## config.mk

```make
export PLATFORM = asap7
export DESIGN_NAME = uart_tx_write_arbiter
export DESIGN_NICKNAME = d
export VERILOG_FILES = /design/src/rtl/uart_tx_write_arbiter.sv
export SDC_FILE = /design/constraint.sdc
export NUM_CORES = 1
export LEC_CHECK = 0
export ABC_AREA = 1
export BUFFER_PORTS_ARGS = -buffer_cell BUFx2_ASAP7_75t_R
export CAP_MARGIN = 0
export CORE_MARGIN = 1.5
export CORE_UTILIZATION = 46
export CORNER = WC
export DETAILED_ROUTE_END_ITERATION = 8
export MAX_ROUTING_LAYER = M5
export PLACE_DENSITY = 0.73
export SYNTH_ARGS = -nofsm -noshare
export SYNTH_HDL_FRONTEND = slang
export SYNTH_SLANG_ARGS = --single-unit
```

## constraint.sdc

```tcl
# times in ps, capacitances in fF
create_clock -name clock -period 410 [get_ports clock]
set_input_delay 102.5 -clock clock [delete_from_list [all_inputs] [get_ports clock]]
set_output_delay 102.5 -clock clock [all_outputs]
set_load 5 [all_outputs]
```

## src/rtl/uart_tx_write_arbiter.sv

```systemverilog
// Write-port arbiter for the UART TX FIFO.
//
// Two byte-stream requesters share the single FIFO write port. Ownership is
// granted for a whole frame so frames never interleave, and ties are broken
// round-robin. A requester is released early, with a one-cycle error pulse,
// if its frame runs past MAX_FRAME bytes or if it idles for IDLE_TIMEOUT
// owned cycles.
//
// Ports:
//   clock, reset                 clock and async active-low reset
//   req0/valid0/data0/last0      requester 0 frame request and byte stream
//   ready0                       requester 0 byte accepted this cycle
//   req1/valid1/data1/last1      requester 1 frame request and byte stream
//   ready1                       requester 1 byte accepted this cycle
//   fifo_full                    TX FIFO full flag
//   fifo_write_flag              FIFO write strobe
//   fifo_data_in                 byte to the FIFO
//   grant                        one-hot owner, 00 when idle
//   busy                         frame in progress
//   error                        one-cycle pulse on forced release
//   error_src                    requester behind the last error (sticky)
module uart_tx_write_arbiter #(
    parameter int unsigned MAX_FRAME    = 64,
    parameter int unsigned IDLE_TIMEOUT = 255,
    parameter int unsigned CNT_BITS     = 8
) (
    input  logic       clock,
    input  logic       reset,
    input  logic       req0,
    input  logic       valid0,
    input  logic [7:0] data0,
    input  logic       last0,
    output logic       ready0,
    input  logic       req1,
    input  logic       valid1,
    input  logic [7:0] data1,
    input  logic       last1,
    output logic       ready1,
    input  logic       fifo_full,
    output logic       fifo_write_flag,
    output logic [7:0] fifo_data_in,
    output logic [1:0] grant,
    output logic       busy,
    output logic       error,
    output logic       error_src
);

    // State encoding doubles as the one-hot grant vector.
    localparam logic [1:0] StIdle = 2'b00;
    localparam logic [1:0] StOwn0 = 2'b01;
    localparam logic [1:0] StOwn1 = 2'b10;

    localparam logic [CNT_BITS-1:0] MaxFrameC    = CNT_BITS'(MAX_FRAME);
    localparam logic [CNT_BITS-1:0] IdleTimeoutC = CNT_BITS'(IDLE_TIMEOUT);
    localparam logic [CNT_BITS-1:0] OneC         = CNT_BITS'(1);

    logic [1:0]          state_q, state_d;
    logic [CNT_BITS-1:0] byte_cnt_q, byte_cnt_d;
    logic [CNT_BITS-1:0] idle_cnt_q, idle_cnt_d;
    logic                last_winner_q, last_winner_d;
    logic                error_q, error_d;
    logic                error_src_q, error_src_d;

    logic                own0, own1, owned;
    logic                sel_valid, sel_last;
    logic [7:0]          sel_data;
    logic                accept;
    logic [CNT_BITS-1:0] byte_inc, idle_inc;
    logic                release_now, forced;

    // Datapath mux and accept rule
    always_comb begin
        own0      = (state_q == StOwn0);
        own1      = (state_q == StOwn1);
        owned     = own0 | own1;
        sel_valid = own1 ? valid1 : valid0;
        sel_last  = own1 ? last1  : last0;
        sel_data  = own1 ? data1  : data0;
        accept    = owned & sel_valid & ~fifo_full;

        ready0          = own0 & ~fifo_full;
        ready1          = own1 & ~fifo_full;
        fifo_write_flag = accept;
        fifo_data_in    = owned ? sel_data : 8'h00;
        grant           = state_q;
        busy            = owned;
        error           = error_q;
        error_src       = error_src_q;
    end

    // Next-state logic
    always_comb begin
        state_d       = state_q;
        byte_cnt_d    = byte_cnt_q;
        idle_cnt_d    = idle_cnt_q;
        last_winner_d = last_winner_q;
        error_d       = 1'b0;
        error_src_d   = error_src_q;
        byte_inc      = byte_cnt_q + OneC;
        idle_inc      = idle_cnt_q + OneC;
        release_now   = 1'b0;
        forced        = 1'b0;

        case (state_q)
            StIdle: begin
                // On a tie the requester that did not win last time goes first.
                if (req0 && (!req1 || last_winner_q)) begin
                    state_d = StOwn0;
                end else if (req1) begin
                    state_d = StOwn1;
                end
            end
            StOwn0, StOwn1: begin
                if (accept) begin
                    byte_cnt_d = byte_inc;
                    idle_cnt_d = '0;
                    if (sel_last) begin
                        release_now = 1'b1;
                    end else if (byte_inc == MaxFrameC) begin
                        release_now = 1'b1;
                        forced      = 1'b1;
                    end
                end else begin
                    // Stalls on a full FIFO count as idle too, so a FIFO that
                    // never drains still ends the frame.
                    idle_cnt_d = idle_inc;
                    if (idle_inc == IdleTimeoutC) begin
                        release_now = 1'b1;
                        forced      = 1'b1;
                    end
                end

                if (release_now) begin
                    state_d       = StIdle;
                    last_winner_d = own1;
                    byte_cnt_d    = '0;
                    idle_cnt_d    = '0;
                end
                if (forced) begin
                    error_d     = 1'b1;
                    error_src_d = own1;
                end
            end
            default: begin
                state_d    = StIdle;
                byte_cnt_d = '0;
                idle_cnt_d = '0;
            end
        endcase
    end

    always_ff @(posedge clock or negedge reset) begin
        if (!reset) begin
            state_q       <= StIdle;
            byte_cnt_q    <= '0;
            idle_cnt_q    <= '0;
            last_winner_q <= 1'b1;
            error_q       <= 1'b0;
            error_src_q   <= 1'b0;
        end else begin
            state_q       <= state_d;
            byte_cnt_q    <= byte_cnt_d;
            idle_cnt_q    <= idle_cnt_d;
            last_winner_q <= last_winner_d;
            error_q       <= error_d;
            error_src_q   <= error_src_d;
        end
    end

endmodule

```

Yosys cells after proc, flatten, opt, wreduce, memory -nomap -nowiden

Cells that the tools add are included.

Memories kept: 0
Bits in registers: 21
Bits in latches: 0
Input port bits: 25
ROM bits: 0
Logic and storage cells: 55
Output and inout bits: 16
RAM bits: 0

Add/subtract/negate cells: 2
$mul: 0
Equal/unequal tests: 7
Multiplexer cells: 24
Shifts and indexed selects: 0
Bitwise logic cells: 7
Div/mod/pow operators: 0
Reduce and logical (&&, ||, !) cells: 9
Order comparisons: 0

Operator list:

| cell                  | count |
|---|---|
| $mux W8               | 6 |
| $pmux W8 S2           | 2 |
| $add A8 B1 Y8 const B | 2 |
| $mux W1               | 12 |
| $eq A8 B7 Y1 const B  | 1 |
| $eq A8 B8 Y1 const B  | 1 |
| $reduce_and A2 Y1     | 4 |
| $mux W2               | 3 |
| $and A1 B1 Y1         | 4 |
| $pmux W2 S2           | 1 |
| $ne A3 B2 Y1 const B  | 1 |
| $ne A3 B3 Y1 const B  | 1 |
| $eq A2 B1 Y1 const B  | 1 |
| $eq A2 B2 Y1 const B  | 1 |
| $logic_not A2 Y1      | 1 |
| $ne A2 B1 Y1 const B  | 1 |
| $not A1 Y1            | 2 |
| $reduce_or A2 Y1      | 1 |
| $logic_and A1 B1 Y1   | 1 |
| $logic_not A1 Y1      | 1 |
| $logic_or A1 B1 Y1    | 1 |
| $or A1 B1 Y1          | 1 |

Depth between registers and ports, before layout

Gate-level depths: netlist of the first run.

Depth after elaboration: 8
Gate-level depth with buffers: 10
Depth with buffers taken out: 9

Worst setup path after synthesis of the first run

No wires, ideal clock.

Kind: flip-flop to flip-flop
Start: register idle_cnt_q[4]
End: register byte_cnt_q[4]
Cell stages (with the launch flop): 10
Data required time: 370.3 ps
Period minus slack after synthesis: 450.5 ps
Arrival time: 410.8 ps
Buffers on the path: 1
Path slack: -40.5 ps
Setup time: 39.7 ps
Cell sequence: DFFASRHQNx1 > NOR2x1 > NAND2x1 > NOR2x1 > XOR2x2 > OAI21x1 > NOR2x2 > NOR2x2 > BUFx12f > OAI21x1

Cells in the longest elaborated chain, start to end: 7
Elaborated cells between the ends (all ways): 9
Those cells by class: 1 x add/sub; 2 x eq/ne; 5 x mux; 1 x reduce/logical

RTL lines:

| what                                             | RTL line | source |
|---|---|---|
| start, declared                                  | 59       | `logic [CNT_BITS-1:0] idle_cnt_q, idle_cnt_d;` |
| start signal, assigned                           | 163      | `idle_cnt_q <= idle_cnt_d;` |
| $add A8 B1 Y8 *                                  | 100      | `idle_inc = idle_cnt_q + OneC;` |
| $eq A8 B8 Y1 *                                   | 127      | `if (idle_inc == IdleTimeoutC) begin` |
| $mux W1 *                                        | 127      |  |
| $mux W1 *                                        | 114      | `if (accept) begin` |
| $mux W1 *                                        | 104      | `case (state_q)` |
| $mux W8 or $ne A3 B2 Y1 (tied branches)          | n/a      |  |
| $pmux W8 S2 or $reduce_and A2 Y1 (tied branches) | n/a      |  |
| end signal, assigned                             | 162      | `byte_cnt_q <= byte_cnt_d;` |
| end, declared                                    | 58       | `logic [CNT_BITS-1:0] byte_cnt_q, byte_cnt_d;` |

Every way passes the cells marked *; elsewhere a longest branch is shown, timed or not. The select of a mux whose other input is x is not followed.
A chain may end at the register's enable or synchronous reset.

Worst setup path in the final report of the first run

Start: register state_q[1] (netlist: grant[1])
End: output fifo_data_in[3]

Cells in the longest elaborated chain, start to end: 3
Elaborated cells between the ends (all ways): 5
Those cells by class: 2 x eq/ne; 2 x mux; 1 x bitwise

RTL lines:

| what                                         | RTL line | source |
|---|---|---|
| start, declared                              | 57       | `logic [1:0] state_q, state_d;` |
| start signal, assigned                       | 154      | `state_q <= StIdle;` |
| start signal, assigned                       | 161      | `state_q <= state_d;` |
| $eq A2 B2 Y1 or $eq A2 B1 Y1 (tied branches) | 74, 73   |  |
| $mux W8 or $or A1 B1 Y1 (tied branches)      | 78, 75   |  |
| $mux W8 *                                    | 84       | `fifo_data_in = owned ? sel_data : 8'h00;` |
| end, declared                                | 41       | `output logic [7:0] fifo_data_in,` |

Every way passes the cells marked *; elsewhere a longest branch is shown, timed or not.

==> impl_metrics.json, run 1 <==
{
  "status": "complete, but fails checks",
  "violations": "negative setup slack",
  "fmax_mhz": 2058,
  "rr_worst_depth": 10,
  "cp-start-kind": "register",
  "synth_area_leaders": "DFFASRHQNx1, OAI21x1, NOR2x1, NAND2x1, AO22x1",
  "gr-total-overflow": 0,
  "highest_layer": "M5",
  "slowest_delay_ps": 136,
  "ys_ff_latch": 21,
  "clk_latency_ps": 74,
  "tritoncts": "done",
  "maxCapViolCount": 0,
  "wirelength_m2_um": 201,
  "clock-sinks": 21,
  "dp.cells": 316,
  "routedWlPerCell_um": 1.572,
  "drv_slew": 0,
  "io_buffer_count": 40,
  "setup-tns-final_ps": -1725,
  "first_pass_iters": 4,
  "hold_path_class": "input port to asynchronous set/reset pin",
  "wl_um": 525,
  "hold_slack_ps": 36.12,
  "path_clk_slew_ps": 65,
  "m3WireLength_um": 250,
  "final.setup_skew_ps": 10.35,
  "drc_errors": 0,
  "n_antenna_cell": 0,
  "htree_num_levels": 1,
  "drtAntennaViolNets": 0,
  "finalCriticalPeriod_ps": 485.8,
  "clkPwrFrac_pct": 6.8,
  "critPathTopFamily": "flip-flops",
  "syn_area_per_cell_sq_um": 0.1323,
  "numCtsBuffers": 3,
  "routabilityCongestion": 0.5492,
  "synth_fa_ha_area_share_pct": 0,
  "peakVddDrop_mv": 2.843,
  "num_io_pins": 41,
  "final_common_cell": "BUFx2",
  "arrival_ps": 383,
  "syn-cell-area_sq_um": 23.42,
  "synth-seq-area-share_pct": 34.00,
  "core-area_sq_um": 47.75,
  "clockRootBuffer": "BUFx2",
  "swShare_pct": 46.66,
  "crit_slowest_cell": "DFFASRHQNx1",
  "pwr-share-comb_pct": 76.7,
  "synthSimpleGateAreaFrac_pct": 33.56,
  "cp.buffers_inverters": 3,
  "seq_power_share_pct": 16.5,
  "grt_pass1_vias": 1709,
  "critPathKind": "register to output port",
  "timing.rr.end": "byte_cnt_q[7]",
  "die_h_um": 10.13,
  "p_per_area_mw_per_mm2": 9687,
  "synth_top_area_cell": "DFFASRHQNx1",
  "leakage_uw": 0.4320,
  "cts_hold_buf": 0,
  "dp_hpwl_um": 383.2,
  "crit_chain": "INVx3 > NOR2x2 > BUFx4f > AO22x2 > BUFx6f",
  "drt-initial-drc-count": 41,
  "setup_viol": 34,
  "dieArea_sq_um": 102.7,
  "internal_power_uw": 177.5,
  "syn_to_final_growth_pct": 47.08,
  "viasPerCell": 5.743,
  "wl_m4_um": 50,
  "synth_xor_area_share_pct": 4.110,
  "timing.final.ws_setup_ps": -75.80,
  "grt_pass1_wl_um": 780,
  "die_w_um": 10.13,
  "grt_usage_pct": 7.608,
  "grt_setup_unrepaired": "true",
  "final_cell_mix": "BUFx2, INVx1, DFFASRHQNx1, TIEHIx1",
  "synth_cell_type_count": 26,
  "yosysTopAreaCellShare_pct": 34.00,
  "p_sw_uw": 155.7,
  "layout-drive-gt1-share_pct": 47.18,
  "vias": 1918,
  "synth_comb_area_leader": "simple AND/OR/NAND/NOR gates",
  "rrSetupSlack_ps": -55,
  "syn_inst": 177,
  "tightest_slew_ps": 143.9,
  "slew_headroom_pct": 55.02,
  "ys_warn_count": 1,
  "crit_fanout": 9,
  "cts.path.max_buffers": 2,
  "finalHoldViolCount": 0,
  "fin_total_pwr_uw": 333.6,
  "start_util_pct": 49.04,
  "regToRegStartpoint": "grant[1]",
  "synth_compound_area_share_pct": 20.42,
  "layout.nets": 310,
  "grt_max_degree": 22,
  "layout.cells.non_filler": 334,
  "rows": 25,
  "cp_data_required_time_ps": 308,
  "cp-end-kind": "output port",
  "finalCritPeriodShare_pct": 118.5
}
==> registers in the layout (all words and copies together), names as in the netlist <==
register,cells
byte_cnt_q,8
grant,2
idle_cnt_q,8
error_src,1
last_winner_q,1
error,1
==> Yosys cell counts, drive strengths merged <==
master,n
OR3,5
NOR3,4
AND3,9
TIEHI,1
BUF,3
OAI21,17
INV,27
AND2,7
DFFASRHQN,21
NAND2,20
NAND3,3
NOR2,29
AO22,11
XOR2,5
OA21,1
AOI21,7
AO21,5
OR2,1
XNOR2,1
==> metrics by stage <==
step | util [%] | setup WS [ps] | cell area, sq um
final | 72.12 | -75.80 | 34.44
after global placement | 64.37 | -11.68 | 30.73
after global routing | 72.12 | -88.37 | 34.44
after CTS | 68.46 | -77.50 | 32.69
after detailed placement | 64.37 | -14.09 | 30.73
after floorplan | - | -35.91 | 24.36
==> worst max-delay path by stage <==
stage / slack [ps] / from / to / cells after the start
after global placement: -12 / grant[0] / fifo_write_flag / 6
after detailed placement: -14 / grant[0] / byte_cnt_q[5] / 8
after global routing: -88 / grant[1] / fifo_data_in[3] / 5
after CTS: -77 / grant[0] / fifo_data_in[3] / 7
after floorplan: -36 / grant[1] / byte_cnt_q[4] / 9
final: -76 / grant[1] / fifo_data_in[3] / 5
==> logic make-up (layout without fill, tap and decap cells) <==
kind of cell,count (synthesis),in the layout
simple gates,78,79
compound gates,41,41
buf+inv,30,116
flops,21,21
xor+xnor,6,6
other cells,1,21
==> cell type report <==
type | count | area, sq um
repair buffers | 85 | 8.223
clock buffers | 3 | 0.2187
multi-input cells | 126 | 14.26
fillers | 245 | 13.31
clock inverters | 1 | 0.08748
inverters | 27 | 1.312
tie cells | 21 | 0.9185
flip-flops and latches | 21 | 7.961
well taps | 50 | 1.458
==> what timing repair did <==
action	CTS	global route
resized for setup	42	40
gates cloned	1	0
pin swaps	7	14
setup endpoints to repair	31	35
endpoints found under the hold margin	0	0
setup buffers	6	9
==> power groups by stage <==
| stage | clock (uW) | combinational (uW) | sequential [uW] |
|---|---|---|---|
| after floorplan | 0 | 141 | 57.7 |
| after global placement | 0 | 188 | 56.5 |
| after detailed placement | 0 | 188 | 56.6 |
| after CTS | 23.1 | 224 | 55.2 |
| after global routing | 24.3 | 265 | 55.9 |
| final | 22.6 | 256 | 55.2 |
==> layer usage <==
| layer | GRT usage, % | up-vias |
|---|---|---|
| M6 | - | 0 |
| M3 | 10.94 | 93 |
| M2 | 14.09 | 1032 |
| M7 | - | - |
| M4 | 1.491 | 27 |
| M5 | 1.918 | 0 |
| M1 | - | 766 |
Power figures use the tool's default switching activity.
==> run 2, diff against run 1 <==
--- a/config.mk
+++ b/config.mk
@@ -8,7 +8,6 @@
 export ABC_AREA = 1
 export BUFFER_PORTS_ARGS = -buffer_cell BUFx2_ASAP7_75t_R
 export CAP_MARGIN = 0
-export CORE_MARGIN = 1.5
 export CORE_UTILIZATION = 46
 export CORNER = WC
 export DETAILED_ROUTE_END_ITERATION = 8
==> impl_metrics.json, run 2 (synthesis results as in run 1) <==
{
  "maxCapViolCount": 0,
  "layout.cells.non_filler": 343,
  "endpoint": "fifo_data_in[5]",
  "start_util_pct": 47.15,
  "finalCritPeriodShare_pct": 120.5,
  "dp_hpwl_um": 364.9,
  "path_clk_slew_ps": 55,
  "cts.path.max_buffers": 2,
  "core-area_sq_um": 49.66,
  "fin_total_pwr_uw": 346.5,
  "slew_headroom_pct": 53.65,
  "rows": 26,
  "timing.final.ws_setup_ps": -83.94,
  "num_io_pins": 41,
  "crit_chain": "NOR2x1 > BUFx2 > AO22x2 > BUFx6f",
  "finalHoldViolCount": 0,
  "viasPerCell": 5.612,
  "p_per_area_mw_per_mm2": 9849,
  "timing.rr.end": "byte_cnt_q[3]",
  "grt_usage_pct": 9.056,
  "first_pass_iters": 3,
  "crit_path_start": "grant[1]",
  "io_buffer_count": 40,
  "clk_latency_ps": 69,
  "syn_to_final_growth_pct": 50.25,
  "setup_viol": 34,
  "crit_fanout": 8,
  "routedWlPerCell_um": 1.545,
  "dieArea_sq_um": 83.43,
  "slowest_delay_ps": 128,
  "clockRootBuffer": "BUFx2",
  "cp_data_required_time_ps": 308,
  "drt-initial-drc-count": 20,
  "drc_errors": 0,
  "fmax_mhz": 2025,
  "rr_worst_depth": 10,
  "leakage_uw": 0.4498,
  "n_antenna_cell": 0,
  "rrSetupSlack_ps": -33,
  "cp-start-kind": "register",
  "final_common_cell": "BUFx2",
  "cp-end-kind": "output port",
  "fin_util_pct": 70.85,
  "die_w_um": 9.134,
  "drv_slew": 0,
  "routabilityCongestion": 0.5536,
  "final.setup_skew_ps": 6.304,
  "grt_pass1_vias": 1742,
  "numCtsBuffers": 3,
  "final_cell_mix": "BUFx2, INVx1, BUFx6f, DFFASRHQNx1, TIEHIx1",
  "grt_setup_unrepaired": "true",
  "layout-drive-gt1-share_pct": 49.14,
  "fillCellCount": 239,
  "grt_max_degree": 22,
  "setup-tns-final_ps": -1443,
  "tritoncts": "done",
  "peakVddDrop_mv": 2.884,
  "gr-total-overflow": 0,
  "cts_hold_buf": 0,
  "die_h_um": 9.134,
  "status": "complete, but fails checks",
  "crit_slowest_cell": "DFFASRHQNx1",
  "htree_num_levels": 1,
  "grt_pass1_wl_um": 774,
  "drtAntennaViolNets": 0,
  "regToRegStartpoint": "grant[1]",
  "clock-sinks": 21,
  "violations": "negative setup slack",
  "layout.nets": 317,
  "wl_um": 530,
  "dp.cells": 319,
  "tightest_slew_ps": 148.3,
  "arrival_ps": 391,
  "post-place-ws_ps": -3.410,
  "vias": 1925,
  "hold_path_class": "input port to asynchronous set/reset pin",
  "finalCriticalPeriod_ps": 493.9,
  "critPathKind": "register to output port"
}
## run 2: where the power goes
group	switching (uW)	internal [uW]	leakage, uW	total (uW)
logic	134	134	0.405	269
registers	8.83	46.9	0.0410	55.8
clock network	14.0	7.75	0.00377	21.7
## run 2: stage by stage
| stage | area (sq um) | hold WS (ps) |
|---|---|---|
| 2_1_floorplan | 24.36 | 59.66 |
| 3_3_place_gp | 30.95 | 85.90 |
| 3_5_place_dp | 30.95 | 86.49 |
| 4_1_cts | 32.75 | 44.28 |
| 5_1_grt | 35.18 | 45.09 |
| 6_report | 35.18 | 43.65 |
## run 2: area by class of cell
class,count,area [sq um],area share (%)
timing repair buffer,93,8.996,25.57
clock buffer,4,0.2916,0.8288
tap,52,1.516,4.310
sequential,21,7.961,22.63
tie,21,0.9185,2.611
multi-input combinational,125,14.19,40.32
inverter,27,1.312,3.730
## run 2: critical path, delay by kind of cell, from the launching register on
family / cells / cell delay (ps)
AO/OA/AOI/OAI: 1 / 50
buffers and inverters: 2 / 89
flip-flops: 1 / 128
AND/OR/NAND/NOR: 1 / 53
## run 2: what timing repair did
action | in CTS | in global routing
gates resized for setup | 27 | 54
hold endpoints to repair | 0 | 0
setup buffers | 10 | 13
pin swaps | 4 | 15
gates cloned | 0 | 0
setup endpoints to repair | 25 | 34
## run 2: worst min-delay path by stage
| stage | start | endpoint | slack (ps) | cells after the start |
|---|---|---|---|---|
| 6_report | reset | idle_cnt_q[3] | 44 | 1 |
| 5_1_grt | reset | idle_cnt_q[4] | 45 | 1 |
| 4_1_cts | reset | idle_cnt_q[3] | 44 | 1 |
| 3_5_place_dp | byte_cnt_q[6] | byte_cnt_q[6] | 86 | 1 |
| 3_3_place_gp | byte_cnt_q[6] | byte_cnt_q[6] | 86 | 1 |
| 2_1_floorplan | reset | last_winner_q | 60 | 0 |
## run 2: metal layers
| layer | vias to the layer above | wire [um] | GRT usage [%] |
|---|---|---|---|
| M1 | 779 | - | - |
| M2 | 1024 | 207 | 16.47 |
| M3 | 104 | 270 | 13.65 |
| M4 | 18 | 42 | 1.820 |
| M5 | 0 | 10 | 1.852 |
| M6 | 0 | 0 | - |
| M7 | - | 0 | - |
==> run 3, diff against run 2 <==
--- a/config.mk
+++ b/config.mk
@@ -8,11 +8,10 @@
 export ABC_AREA = 1
 export BUFFER_PORTS_ARGS = -buffer_cell BUFx2_ASAP7_75t_R
 export CAP_MARGIN = 0
-export CORE_UTILIZATION = 46
+export CORE_UTILIZATION = 30
 export CORNER = WC
 export DETAILED_ROUTE_END_ITERATION = 8
 export MAX_ROUTING_LAYER = M5
-export PLACE_DENSITY = 0.73
 export SYNTH_ARGS = -nofsm -noshare
 export SYNTH_HDL_FRONTEND = slang
 export SYNTH_SLANG_ARGS = --single-unit
==> impl_metrics.json, run 3 (synthesis results as in run 1) <==
{
  "crit_slowest_cell": "DFFASRHQNx1",
  "final.setup_skew_ps": 7.963,
  "wl_m4_um": 33,
  "gr-total-overflow": 0,
  "grt_usage_pct": 6.680,
  "layout-drive-gt1-share_pct": 43.71,
  "finalHoldViolCount": 0,
  "grt_pass1_wl_um": 811,
  "vias": 1837,
  "m3WireLength_um": 227,
  "drtAntennaViolNets": 0,
  "dieArea_sq_um": 117.4,
  "design_area_sq_um": 33.62,
  "cp.buffers_inverters": 3,
  "syn_to_final_growth_pct": 43.59,
  "htree_num_levels": 1,
  "finalCriticalPeriod_ps": 463.9,
  "slowest_delay_ps": 120,
  "p_per_area_mw_per_mm2": 8926,
  "arrival_ps": 361,
  "routedWlPerCell_um": 1.374,
  "layout.nets": 312,
  "drc_errors": 0,
  "timing.final.ws_setup_ps": -53.93,
  "regToRegStartpoint": "grant[1]",
  "n_antenna_cell": 0,
  "die_h_um": 10.83,
  "placedInstanceArea_sq_um": 31.67,
  "wl_um": 481,
  "num_io_pins": 41,
  "finalCritPeriodShare_pct": 113.2,
  "cp-end-kind": "output port",
  "grt_max_degree": 22,
  "fmax_mhz": 2155,
  "clk_latency_ps": 72,
  "peakVddDrop_mv": 2.396,
  "clock-sinks": 21,
  "p_sw_uw": 145.8,
  "wirelength_m2_um": 215,
  "setup_viol": 32,
  "cts.path.max_buffers": 2,
  "cp_data_required_time_ps": 308,
  "rr_worst_depth": 9,
  "internal_power_uw": 153.9,
  "status": "complete, but fails checks",
  "rows": 32,
  "slew_headroom_pct": 53.33,
  "seq_power_share_pct": 18.6,
  "viasPerCell": 5.249,
  "start_util_pct": 30.79,
  "swShare_pct": 48.59,
  "first_pass_iters": 3,
  "critPathTopFamily": "flip-flops",
  "fin_total_pwr_uw": 300.1,
  "cp-start-kind": "register",
  "drt-initial-drc-count": 26,
  "maxCapViolCount": 0,
  "tightest_slew_ps": 149.3,
  "grt_setup_unrepaired": "true",
  "timing.rr.end": "byte_cnt_q[3]",
  "rrSetupSlack_ps": -30,
  "path_clk_slew_ps": 61,
  "post-place-ws_ps": -8.737,
  "crit_fanout": 3,
  "final_common_cell": "BUFx2",
  "die_w_um": 10.83,
  "hold_slack_ps": 40.04,
  "numCtsBuffers": 3,
  "leakage_uw": 0.3874,
  "core-area_sq_um": 76.05,
  "clockRootBuffer": "BUFx2",
  "crit_chain": "BUFx3 > NOR2x2 > AND3x4 > NOR2x2 > INVx4 > BUFx6f",
  "routabilityCongestion": 0.5456,
  "pwr-share-comb_pct": 71.7,
  "dp_hpwl_um": 397.7,
  "violations": "negative setup slack",
  "critPathKind": "register to output port",
  "grt_pass1_vias": 1764,
  "hold_path_class": "input port to asynchronous set/reset pin",
  "drv_slew": 0,
  "io_buffer_count": 40,
  "tritoncts": "done",
  "fin_util_pct": 44.21,
  "final_cell_mix": "BUFx2, BUFx3, INVx1, DFFASRHQNx1, TIEHIx1",
  "cp_common_cell": "NOR2x2",
  "clkPwrFrac_pct": 9.7
}
-- run 3: per-layer routing --
layer / track usage, % / share of wire (%) / vias up
M4: 1.371 / 6.9 / 9
M1: - / - / 770
M5: 0.7292 / 0.83 / 0
M7: - / 0 / -
M3: 10.24 / 47 / 64
M6: - / 0 / 0
M2: 12.56 / 45 / 994
-- run 3: repair_timing --
item                       in CTS  in global routing
hold buffers                    0                  0
pin swaps                      10                  5
gates resized for setup        31                  3
setup endpoints to repair      29                 34
setup buffers                   8                  1
gates cloned                    1                  0
-- run 3: worst max path at each step --
stage | cells past startpoint | endpoint | from
final | 6 | fifo_write_flag | grant[0]
after global routing | 6 | fifo_write_flag | grant[0]
after CTS | 5 | fifo_data_in[1] | grant[1]
after detailed placement | 6 | fifo_write_flag | grant[0]
after global placement | 6 | fifo_write_flag | grant[0]
after floorplan | 9 | byte_cnt_q[4] | grant[1]
-- run 3: cell type report --
type / instances / area (sq um)
Fill cell: 419 / 42.43
Tie cell: 21 / 0.9185
Sequential cell: 21 / 7.961
Timing Repair Buffer: 87 / 7.086
Inverter: 27 / 1.312
Clock buffer: 4 / 0.4228
Multi-Input combinational cell: 126 / 14.06
Tap cell: 64 / 1.866
-- run 3: power by group through the flow --
stage	clock network, uW	logic, uW	registers, uW
floorplan	0	141	57.7
global placement	0	186	57.0
detailed placement	0	186	57.3
CTS	29.6	214	56.1
global route	30.9	224	56.6
finish	29.1	215	56.0
-- run 3: stage by stage --
stage,std cells,setup TNS [ps]
2_1_floorplan,197,-401.9
3_3_place_gp,337,-15.84
4_1_cts,350,-978.2
5_1_grt,350,-1411
3_5_place_dp,337,-64.57
6_report,350,-938.2
-- run 3: worst reg2reg max path, stage by stage (launching register included) --
cell	delay (ps)
DFFASRHQNx1	128
INVx3	26
NOR2x2	25
AND3x4	41
NOR2x2	23
BUFx3	35
OAI21x1	30
NOR2x2	37
NOR2x2	45
OAI21x1	25
